### src/rtl/rob_mw_if.sv
// Reorder-buffer bus: dispatch, completion, flush, retire and rollback signals.
// The renamer/FU/LSU side uses master; the ROB uses slave.
interface rob_mw_if #(
  parameter int INST_ID_BITS = 6,
  parameter int PRN_BITS     = 6,
  parameter int MAX_OPERANDS = 3,
  parameter int FU_COUNT     = 4,
  parameter int RETIRE_WIDTH = 2
);
  logic                                                inst_valid;
  logic                                                inst_ready;
  logic [63:0]                                         pc;
  logic [MAX_OPERANDS-1:0]                             mapping_inputs_valid;
  logic [MAX_OPERANDS-1:0][PRN_BITS-1:0]               mapping_inputs_prn;
  logic [MAX_OPERANDS-1:0][5:0]                        mapping_inputs_arn;
  logic [INST_ID_BITS-1:0]                             new_inst_id;
  logic [FU_COUNT-1:0]                                 fu_out_inst_valid;
  logic [FU_COUNT-1:0][INST_ID_BITS-1:0]               fu_out_inst_ids;
  logic                                                flush_valid;
  logic [INST_ID_BITS-1:0]                             flush_inst_id;
  logic [RETIRE_WIDTH-1:0]                             retire_valid;
  logic [RETIRE_WIDTH-1:0][INST_ID_BITS-1:0]           retire_inst_id;
  logic [RETIRE_WIDTH-1:0][MAX_OPERANDS-1:0]           freed_prns_valid;
  logic [RETIRE_WIDTH-1:0][MAX_OPERANDS-1:0][PRN_BITS-1:0] freed_prns;
  logic                                                rollback_valid;
  logic [MAX_OPERANDS-1:0]                             rollback_mapping_valid;
  logic [MAX_OPERANDS-1:0][PRN_BITS-1:0]               rollback_mapping_prn;
  logic [MAX_OPERANDS-1:0][5:0]                        rollback_mapping_arn;
  logic                                                rollback_done;
  logic                                                empty;

  modport master (
    output inst_valid, pc, mapping_inputs_valid, mapping_inputs_prn, mapping_inputs_arn,
           fu_out_inst_valid, fu_out_inst_ids, flush_valid, flush_inst_id,
    input  inst_ready, new_inst_id, retire_valid, retire_inst_id, freed_prns_valid,
           freed_prns, rollback_valid, rollback_mapping_valid, rollback_mapping_prn,
           rollback_mapping_arn, rollback_done, empty
  );

  modport slave (
    input  inst_valid, pc, mapping_inputs_valid, mapping_inputs_prn, mapping_inputs_arn,
           fu_out_inst_valid, fu_out_inst_ids, flush_valid, flush_inst_id,
    output inst_ready, new_inst_id, retire_valid, retire_inst_id, freed_prns_valid,
           freed_prns, rollback_valid, rollback_mapping_valid, rollback_mapping_prn,
           rollback_mapping_arn, rollback_done, empty
  );
endinterface

### src/rtl/rob_mw.sv
// Reorder buffer: circular queue with in-order multi-lane retirement and
// youngest-first replay of squashed mappings after a flush.
//
// state       | meaning
// ST_RUN      | normal dispatch/complete/retire, flushes accepted
// ST_ROLLBACK | replaying one squashed entry per cycle, dispatch blocked
module rob_mw #(
  parameter int INST_ID_BITS = 6,
  parameter int PRN_BITS     = 6,
  parameter int MAX_OPERANDS = 3,
  parameter int FU_COUNT     = 4,
  parameter int RETIRE_WIDTH = 2
) (
  input logic      clk,
  input logic      rst_n,
  rob_mw_if.slave  bus
);
  localparam int DEPTH = 1 << INST_ID_BITS;
  localparam int CW    = INST_ID_BITS + 1;
  localparam int IB    = INST_ID_BITS;

  typedef enum logic {ST_RUN = 1'b0, ST_ROLLBACK = 1'b1} state_t;

  state_t                r_state, w_state_nxt;
  logic [IB-1:0]         r_head, r_tail;
  logic [CW-1:0]         r_count, r_rb_left;
  logic [DEPTH-1:0]      r_committed;

  logic [63:0]                           r_pc        [DEPTH];
  logic [MAX_OPERANDS-1:0]               r_map_valid [DEPTH];
  logic [MAX_OPERANDS-1:0][PRN_BITS-1:0] r_map_prn   [DEPTH];
  logic [MAX_OPERANDS-1:0][5:0]          r_map_arn   [DEPTH];

  logic [RETIRE_WIDTH-1:0]                                 r_retire_valid;
  logic [RETIRE_WIDTH-1:0][IB-1:0]                         r_retire_inst_id;
  logic [RETIRE_WIDTH-1:0][MAX_OPERANDS-1:0]               r_freed_valid;
  logic [RETIRE_WIDTH-1:0][MAX_OPERANDS-1:0][PRN_BITS-1:0] r_freed_prns;
  logic                                  r_rb_valid, r_rb_done;
  logic [MAX_OPERANDS-1:0]               r_rb_map_valid;
  logic [MAX_OPERANDS-1:0][PRN_BITS-1:0] r_rb_map_prn;
  logic [MAX_OPERANDS-1:0][5:0]          r_rb_map_arn;

  logic                            w_ready, w_disp, w_rb, w_flush_acc, w_chain;
  logic [CW-1:0]                   w_flush_n, w_pend, w_ret_lim, w_n_ret;
  logic [IB-1:0]                   w_rb_idx;
  logic [RETIRE_WIDTH-1:0]         w_ret_ok;
  logic [RETIRE_WIDTH-1:0][IB-1:0] w_ret_idx;
  logic [FU_COUNT-1:0]             w_fu_occ;

  function automatic logic f_occ(input logic [IB-1:0] id, input logic [IB-1:0] tail,
                                 input logic [CW-1:0] cnt);
    logic [IB-1:0] off;
    off = id - tail;
    return {1'b0, off} < cnt;
  endfunction

  always_comb begin
    w_ready     = (r_state == ST_RUN) && (r_count != CW'(DEPTH)) && !bus.flush_valid;
    w_disp      = bus.inst_valid && w_ready;
    w_rb        = (r_state == ST_ROLLBACK);
    w_rb_idx    = r_head - IB'(1);
    w_flush_acc = (r_state == ST_RUN) && bus.flush_valid &&
                  f_occ(bus.flush_inst_id, r_tail, r_count);
    w_flush_n   = r_count - {1'b0, bus.flush_inst_id - r_tail} - CW'(1);
    for (int f = 0; f < FU_COUNT; f++)
      w_fu_occ[f] = f_occ(bus.fu_out_inst_ids[f], r_tail, r_count);

    // entries awaiting squash must never retire, even if already committed
    if (w_rb)             w_pend = r_rb_left;
    else if (w_flush_acc) w_pend = w_flush_n;
    else                  w_pend = '0;
    w_ret_lim = r_count - w_pend;

    w_ret_ok  = '0;
    w_ret_idx = '0;
    w_n_ret   = '0;
    w_chain   = 1'b1;
    for (int k = 0; k < RETIRE_WIDTH; k++) begin
      w_ret_idx[k] = r_tail + IB'(k);
      if (w_chain && (CW'(k) < w_ret_lim) && r_committed[w_ret_idx[k]]) begin
        w_ret_ok[k] = 1'b1;
        w_n_ret     = w_n_ret + CW'(1);
      end else begin
        w_chain = 1'b0;
      end
    end

    w_state_nxt = r_state;
    case (r_state)
      ST_RUN:      if (w_flush_acc && (w_flush_n != '0)) w_state_nxt = ST_ROLLBACK;
      ST_ROLLBACK: if (r_rb_left == CW'(1))              w_state_nxt = ST_RUN;
      default:     w_state_nxt = ST_RUN;
    endcase
  end

  always_ff @(posedge clk or negedge rst_n) begin
    if (!rst_n) begin
      r_state          <= ST_RUN;
      r_head           <= '0;
      r_tail           <= '0;
      r_count          <= '0;
      r_rb_left        <= '0;
      r_committed      <= '0;
      r_retire_valid   <= '0;
      r_retire_inst_id <= '0;
      r_freed_valid    <= '0;
      r_freed_prns     <= '0;
      r_rb_valid       <= 1'b0;
      r_rb_done        <= 1'b0;
      r_rb_map_valid   <= '0;
      r_rb_map_prn     <= '0;
      r_rb_map_arn     <= '0;
    end else begin
      r_state <= w_state_nxt;
      if (w_rb)        r_head <= w_rb_idx;
      else if (w_disp) r_head <= r_head + IB'(1);
      r_tail  <= r_tail + IB'(w_n_ret);
      r_count <= r_count + CW'(w_disp) - w_n_ret - CW'(w_rb);

      if (w_flush_acc) r_rb_left <= w_flush_n;
      else if (w_rb)   r_rb_left <= r_rb_left - CW'(1);

      for (int f = 0; f < FU_COUNT; f++)
        if (bus.fu_out_inst_valid[f] && w_fu_occ[f])
          r_committed[bus.fu_out_inst_ids[f]] <= 1'b1;
      if (w_disp) r_committed[r_head] <= 1'b0;

      for (int k = 0; k < RETIRE_WIDTH; k++) begin
        r_retire_valid[k]   <= w_ret_ok[k];
        r_retire_inst_id[k] <= w_ret_ok[k] ? w_ret_idx[k] : '0;
        r_freed_valid[k]    <= w_ret_ok[k] ? r_map_valid[w_ret_idx[k]] : '0;
        r_freed_prns[k]     <= w_ret_ok[k] ? r_map_prn[w_ret_idx[k]] : '0;
      end

      r_rb_valid     <= w_rb;
      r_rb_map_valid <= w_rb ? r_map_valid[w_rb_idx] : '0;
      r_rb_map_prn   <= w_rb ? r_map_prn[w_rb_idx] : '0;
      r_rb_map_arn   <= w_rb ? r_map_arn[w_rb_idx] : '0;
      r_rb_done      <= (w_flush_acc && (w_flush_n == '0)) || (w_rb && (r_rb_left == CW'(1)));
    end
  end

  always_ff @(posedge clk) begin
    if (w_disp) begin
      r_pc[r_head]        <= bus.pc;
      r_map_valid[r_head] <= bus.mapping_inputs_valid;
      r_map_prn[r_head]   <= bus.mapping_inputs_prn;
      r_map_arn[r_head]   <= bus.mapping_inputs_arn;
    end
  end

  assign bus.inst_ready             = w_ready;
  assign bus.new_inst_id            = r_head;
  assign bus.empty                  = (r_count == '0);
  assign bus.retire_valid           = r_retire_valid;
  assign bus.retire_inst_id         = r_retire_inst_id;
  assign bus.freed_prns_valid       = r_freed_valid;
  assign bus.freed_prns             = r_freed_prns;
  assign bus.rollback_valid         = r_rb_valid;
  assign bus.rollback_mapping_valid = r_rb_map_valid;
  assign bus.rollback_mapping_prn   = r_rb_map_prn;
  assign bus.rollback_mapping_arn   = r_rb_map_arn;
  assign bus.rollback_done          = r_rb_done;
endmodule

### src/flat_wrapper.sv
// flat-port wrapper written by rule: the top's interface ports become plain ports
module rob_mw_flat 
#(
  parameter int INST_ID_BITS = 6,
  parameter int PRN_BITS     = 6,
  parameter int MAX_OPERANDS = 3,
  parameter int FU_COUNT     = 4,
  parameter int RETIRE_WIDTH = 2
)
  (clk, rst_n, bus_inst_valid, bus_pc, bus_mapping_inputs_valid, bus_mapping_inputs_prn, bus_mapping_inputs_arn, bus_fu_out_inst_valid, bus_fu_out_inst_ids, bus_flush_valid, bus_flush_inst_id, bus_inst_ready, bus_new_inst_id, bus_retire_valid, bus_retire_inst_id, bus_freed_prns_valid, bus_freed_prns, bus_rollback_valid, bus_rollback_mapping_valid, bus_rollback_mapping_prn, bus_rollback_mapping_arn, bus_rollback_done, bus_empty);
  rob_mw_if #(.INST_ID_BITS(INST_ID_BITS), .PRN_BITS(PRN_BITS), .MAX_OPERANDS(MAX_OPERANDS), .FU_COUNT(FU_COUNT), .RETIRE_WIDTH(RETIRE_WIDTH)) bus_i ();
  input logic clk;
  input logic rst_n;
  input wire logic [$bits(bus_i.inst_valid)-1:0] bus_inst_valid;
  input wire logic [$bits(bus_i.pc)-1:0] bus_pc;
  input wire logic [$bits(bus_i.mapping_inputs_valid)-1:0] bus_mapping_inputs_valid;
  input wire logic [$bits(bus_i.mapping_inputs_prn)-1:0] bus_mapping_inputs_prn;
  input wire logic [$bits(bus_i.mapping_inputs_arn)-1:0] bus_mapping_inputs_arn;
  input wire logic [$bits(bus_i.fu_out_inst_valid)-1:0] bus_fu_out_inst_valid;
  input wire logic [$bits(bus_i.fu_out_inst_ids)-1:0] bus_fu_out_inst_ids;
  input wire logic [$bits(bus_i.flush_valid)-1:0] bus_flush_valid;
  input wire logic [$bits(bus_i.flush_inst_id)-1:0] bus_flush_inst_id;
  output wire logic [$bits(bus_i.inst_ready)-1:0] bus_inst_ready;
  output wire logic [$bits(bus_i.new_inst_id)-1:0] bus_new_inst_id;
  output wire logic [$bits(bus_i.retire_valid)-1:0] bus_retire_valid;
  output wire logic [$bits(bus_i.retire_inst_id)-1:0] bus_retire_inst_id;
  output wire logic [$bits(bus_i.freed_prns_valid)-1:0] bus_freed_prns_valid;
  output wire logic [$bits(bus_i.freed_prns)-1:0] bus_freed_prns;
  output wire logic [$bits(bus_i.rollback_valid)-1:0] bus_rollback_valid;
  output wire logic [$bits(bus_i.rollback_mapping_valid)-1:0] bus_rollback_mapping_valid;
  output wire logic [$bits(bus_i.rollback_mapping_prn)-1:0] bus_rollback_mapping_prn;
  output wire logic [$bits(bus_i.rollback_mapping_arn)-1:0] bus_rollback_mapping_arn;
  output wire logic [$bits(bus_i.rollback_done)-1:0] bus_rollback_done;
  output wire logic [$bits(bus_i.empty)-1:0] bus_empty;
  assign bus_i.inst_valid = bus_inst_valid;
  assign bus_i.pc = bus_pc;
  assign bus_i.mapping_inputs_valid = bus_mapping_inputs_valid;
  assign bus_i.mapping_inputs_prn = bus_mapping_inputs_prn;
  assign bus_i.mapping_inputs_arn = bus_mapping_inputs_arn;
  assign bus_i.fu_out_inst_valid = bus_fu_out_inst_valid;
  assign bus_i.fu_out_inst_ids = bus_fu_out_inst_ids;
  assign bus_i.flush_valid = bus_flush_valid;
  assign bus_i.flush_inst_id = bus_flush_inst_id;
  assign bus_inst_ready = bus_i.inst_ready;
  assign bus_new_inst_id = bus_i.new_inst_id;
  assign bus_retire_valid = bus_i.retire_valid;
  assign bus_retire_inst_id = bus_i.retire_inst_id;
  assign bus_freed_prns_valid = bus_i.freed_prns_valid;
  assign bus_freed_prns = bus_i.freed_prns;
  assign bus_rollback_valid = bus_i.rollback_valid;
  assign bus_rollback_mapping_valid = bus_i.rollback_mapping_valid;
  assign bus_rollback_mapping_prn = bus_i.rollback_mapping_prn;
  assign bus_rollback_mapping_arn = bus_i.rollback_mapping_arn;
  assign bus_rollback_done = bus_i.rollback_done;
  assign bus_empty = bus_i.empty;
  rob_mw #(.INST_ID_BITS(INST_ID_BITS), .PRN_BITS(PRN_BITS), .MAX_OPERANDS(MAX_OPERANDS), .FU_COUNT(FU_COUNT), .RETIRE_WIDTH(RETIRE_WIDTH)) u_core (.clk(clk), .rst_n(rst_n), .bus(bus_i));
endmodule
### config.mk
export PLATFORM = ihp-sg13g2
export DESIGN_NAME = rob_mw_flat
export DESIGN_NICKNAME = d
export VERILOG_FILES = /design/src/rtl/rob_mw_if.sv /design/src/rtl/rob_mw.sv /design/src/flat_wrapper.sv
export SDC_FILE = /design/constraint.sdc
export NUM_CORES = 2
export LEC_CHECK = 0
export ABC_AREA = 0
export BUFFER_PORTS_ARGS = -buffer_cell sg13g2_buf_2
export CAP_MARGIN = 20
export CORE_AREA = 22 22 1199 614
export CTS_CLUSTER_DIAMETER = 150
export DETAILED_ROUTE_END_ITERATION = 10
export DIE_AREA = 0 0 1221 636
export GPL_ROUTABILITY_DRIVEN = 0
export SYNTH_ARGS = -nofsm -noshare
export SYNTH_HDL_FRONTEND = slang
export SYNTH_SLANG_ARGS = --single-unit
export TNS_END_PERCENT = 5
### constraint.sdc
create_clock -name clk -period 3.6 [get_ports clk]
set_input_delay 0.18 -clock clk [delete_from_list [all_inputs] [get_ports clk]]
set_output_delay 0.18 -clock clk [all_outputs]
set_load 0.02 [all_outputs]
==> results.tsv <==
metric	value	unit
worst slew pin tran	1.19	ns
setup violators final	0	
Synth cell types	40	
Fin. Hold Viols	0	
Area growth syn-to-layout	13.5	%
cell count of the worst reg-to-reg path	11	
Compound-Gate Fraction of Synth Area	4.28	%
top routing layer in use	Metal5	
DRC	0	
1st-iter DRT viols	6636	
maximum fanout along the worst path	8	
placed cells	13900	
port bufs	181	
final instance area	314000	um^2
Synth Flop Type	dfrbpq_1	
pin count of the biggest net entering global routing	9	
synthesized flop and latch total	2684	
number of CTS-inserted buffers	409	
Clk pin slew, worst setup/hold paths	0.03	ns
Logic pwr share	37.5	%
first-pass GRT wire length	1080000	um
Routed Antenna Nets	0	
CTS sink count	2684	
via count	102000	
CP Capture Type	register	
Worst EP required	3.96	ns
Static Leak	25800	nW
Period Utilization, post-route	98.7	%
simple-gate share of the synthesized area	3.80	%
Die W	1220	um
mux cell area share after synthesis	36.6	%
core region area	694000	um^2
vias in the first global route	108000	
GRT Util Overall	12.8	%
CP Class	reg2reg	
Post-Syn Area per Cell	23.0	um^2
Routed Metal3 length	456000	um
nets	14500	
status	finished, final reports clean	
RSZ-0062 raised after global routing	yes	
WP data arrival	3.91	ns
max cap viols	0	
Starting Density	39.9	%
DRT Pass-1 Iters	5	
fmax	0.281	GHz
Sw Share	27.7	%
initial antenna violation count	20	
placement row count	156	
Final Slew Violations	0	
Post-Layout Cell Count	14400	
setup TNS	0	ns
WL Metal2	312000	um
max-fanout violation count	0	
post-layout min period	3.55	ns
n_taps	0	
CTS tree	done	
VDD IR max	12900	uV
clock power share	22.7	%
Net Sw Power	34.9	mW
DRT Wirelength	806000	um
Max Root-Sink Buffers	4	
Vias/cell	7.09	
Metal4 WL	21600	um
full die area	777000	um^2
drt wl/cell	56.0	um
synth warn	1	
Worst slew margin	52.5	%
Final WS setup	0.0460	ns
Mapped Cells	12000	
Seq pwr share	39.9	%
pre-CTS WS	0.0322	ns
Final Skew	0.0214	ns
worst min path class	in2async	
worst-skew pair later-pin latency	0.48	ns
placed cell areas	292000	um^2
mapped cell area	277000	um^2
grt ovf	0	
# H-tree levels	6	
power per cell area	401	nW/um^2
register area share after synthesis	47.6	%
layout cell share with drive strength beyond 1	8.07	%
DIE HEIGHT	636	um
I/O Pins	246	
Critical Path Start Type	register	
dpl hpwl	628000	um
internal power	90.9	mW
XOR/XNOR share of the synthesized area	0.451	%
root buf cell	buf_16	
largest family of logic cells by synthesized area	multiplexers	
[metrics by stage]
step                power [mW]  hold WS, ns  util, %
floorplan                 83.3        0.201        -
detailed placement        96.1        0.296     42.1
CTS                        124      0.00332     45.2
finish                     126        0.252     45.2
global route               128       0.0812     45.2
global placement          95.9        0.292     42.1
[power by group through the flow]
stage / logic, mW / clock network, mW / registers (mW)
floorplan: 34.8 / 0 / 48.4
global placement: 45.6 / 0 / 50.3
detailed placement: 45.8 / 0 / 50.3
CTS: 46.0 / 28.2 / 50.0
global route: 48.4 / 29.3 / 50.5
finish: 47.1 / 28.5 / 50.2
[synth_stat cells (88+ instances only)]
| master | instances | area [um^2] |
|---|---|---|
| nand2_1 | 318 | 2310 |
| nand2b_1 | 100 | 907 |
| buf_1 | 2652 | 19200 |
| nor2_1 | 322 | 2340 |
| inv_1 | 92 | 501 |
| mux2_1 | 2667 | 48400 |
| mux4_1 | 1385 | 52800 |
| nor3_1 | 89 | 807 |
| a21oi_1 | 443 | 4020 |
| dfrbpq_1 | 2684 | 131000 |
| o21ai_1 | 359 | 3260 |
| a22oi_1 | 184 | 2000 |
| nand3_1 | 88 | 798 |
| and2_1 | 194 | 1760 |
| a221oi_1 | 140 | 2030 |
[worst paths after layout]
| path | start | endpoint | slack, ns |
|---|---|---|---|
| setup / recovery | u_core.bus.new_inst_id[1]$_DFFE_PN0P_ | u_core.bus.rollback_mapping_prn[3]$_DFF_PN0_ | 0.05 |
| hold / removal | rst_n | u_core.bus.rollback_mapping_prn[3]$_DFF_PN0_ | 0.25 |
| hold reg to reg | u_core.r_map_arn[37][13]$_DFFE_PP_ | u_core.r_map_arn[37][13]$_DFFE_PP_ | 0.30 |
| setup reg to reg | u_core.bus.new_inst_id[1]$_DFFE_PN0P_ | u_core.bus.rollback_mapping_prn[3]$_DFF_PN0_ | 0.05 |
| min in group clk | bus_fu_out_inst_ids[3] | u_core.r_committed[38]$_DFF_PN0_ | 0.27 |
| max in group asynchronous | rst_n | u_core.r_committed[58]$_DFF_PN0_ | 2.31 |
[layout make-up]
| type | instances | area (um^2) |
|---|---|---|
| Antenna cell | 6 | 32.7 |
| Clock buffer | 457 | 20700 |
| Clock inverter | 1 | 10.9 |
| Fill cell | 38200 | 380000 |
| Inverter | 94 | 526 |
| Multi-Input combinational cell | 6569 | 125000 |
| Sequential cell | 2684 | 131000 |
| Tie cell | 2496 | 18100 |
| Timing Repair Buffer | 2079 | 18200 |
[logic make-up (layout without fill, tap and decap cells)]
group                  Yosys count  after routing
AO/OA/AOI/OAI                 1167           1167
buffers and inverters         2783           2631
XOR/XNOR                        86             86
other                            1           2502
multiplexers                  4052           4052
flip-flops                    2684           2684
AND/OR/NAND/NOR               1264           1264
[worst max-delay path, stage by stage (launching register included)]
cell	delay [ns]
dfrbpq_1	0.35
nor2_1	0.30
nand2_1	0.31
buf_1	0.25
nor3_1	0.26
xnor2_1	0.29
buf_2	0.28
buf_2	0.26
buf_1	0.33
mux4_1	0.37
mux4_1	0.29
and2_1	0.13
[layout by cell type (no fill, tap or decap), drive strengths merged, types with 8 or more instances in the layout]
cell type	n
tiehi	2496
and3	8
nand2b	100
a21oi	445
dfrbpq	2684
nand4	18
and2	194
inv	95
nand2	319
buf	2470
xnor2	65
o21ai	359
nor2	323
dlygate4sd3	66
mux2	2667
or3	8
nor2b	40
nor4	19
or2	44
a21o	39
xor2	21
a22oi	184
nand3	88
nor3	89
mux4	1385
a221oi	140
[routing by layer]
| metal | track usage [%] | up-vias |
|---|---|---|
| Metal4 | 0.410 | 478 |
| Metal3 | 26.8 | 2957 |
| Metal1 | - | 48700 |
| Metal5 | 0.795 | - |
| Metal2 | 22.4 | 49800 |
[registers in the layout, indices dropped and copies added, names as in the netlist, 2 cells and up]
name and count:
u_core.r_count 7, u_core.bus.rollback_mapping_valid 3, u_core.r_map_valid 192, u_core.bus.new_inst_id 6, u_core.bus.freed_prns_valid 6, u_core.bus.retire_valid 2
u_core.r_rb_left 7, u_core.bus.retire_inst_id 12, u_core.r_committed 64, u_core.bus.rollback_mapping_prn 18, u_core.bus.rollback_mapping_arn 18, u_core.r_tail 6
u_core.r_map_prn 1152, u_core.bus.freed_prns 36, u_core.r_map_arn 1152
[timing repair]
item / in CTS / in global routing
hold buffers: 66 / 0
endpoints found under the setup margin: 1 / 33
gates cloned: 0 / 0
gates resized for setup: 0 / 13
hold endpoints to repair: 585 / 0
pin swaps: 1 / 8
setup buffers: 2 / 3
Power figures use the tool's default switching activity.
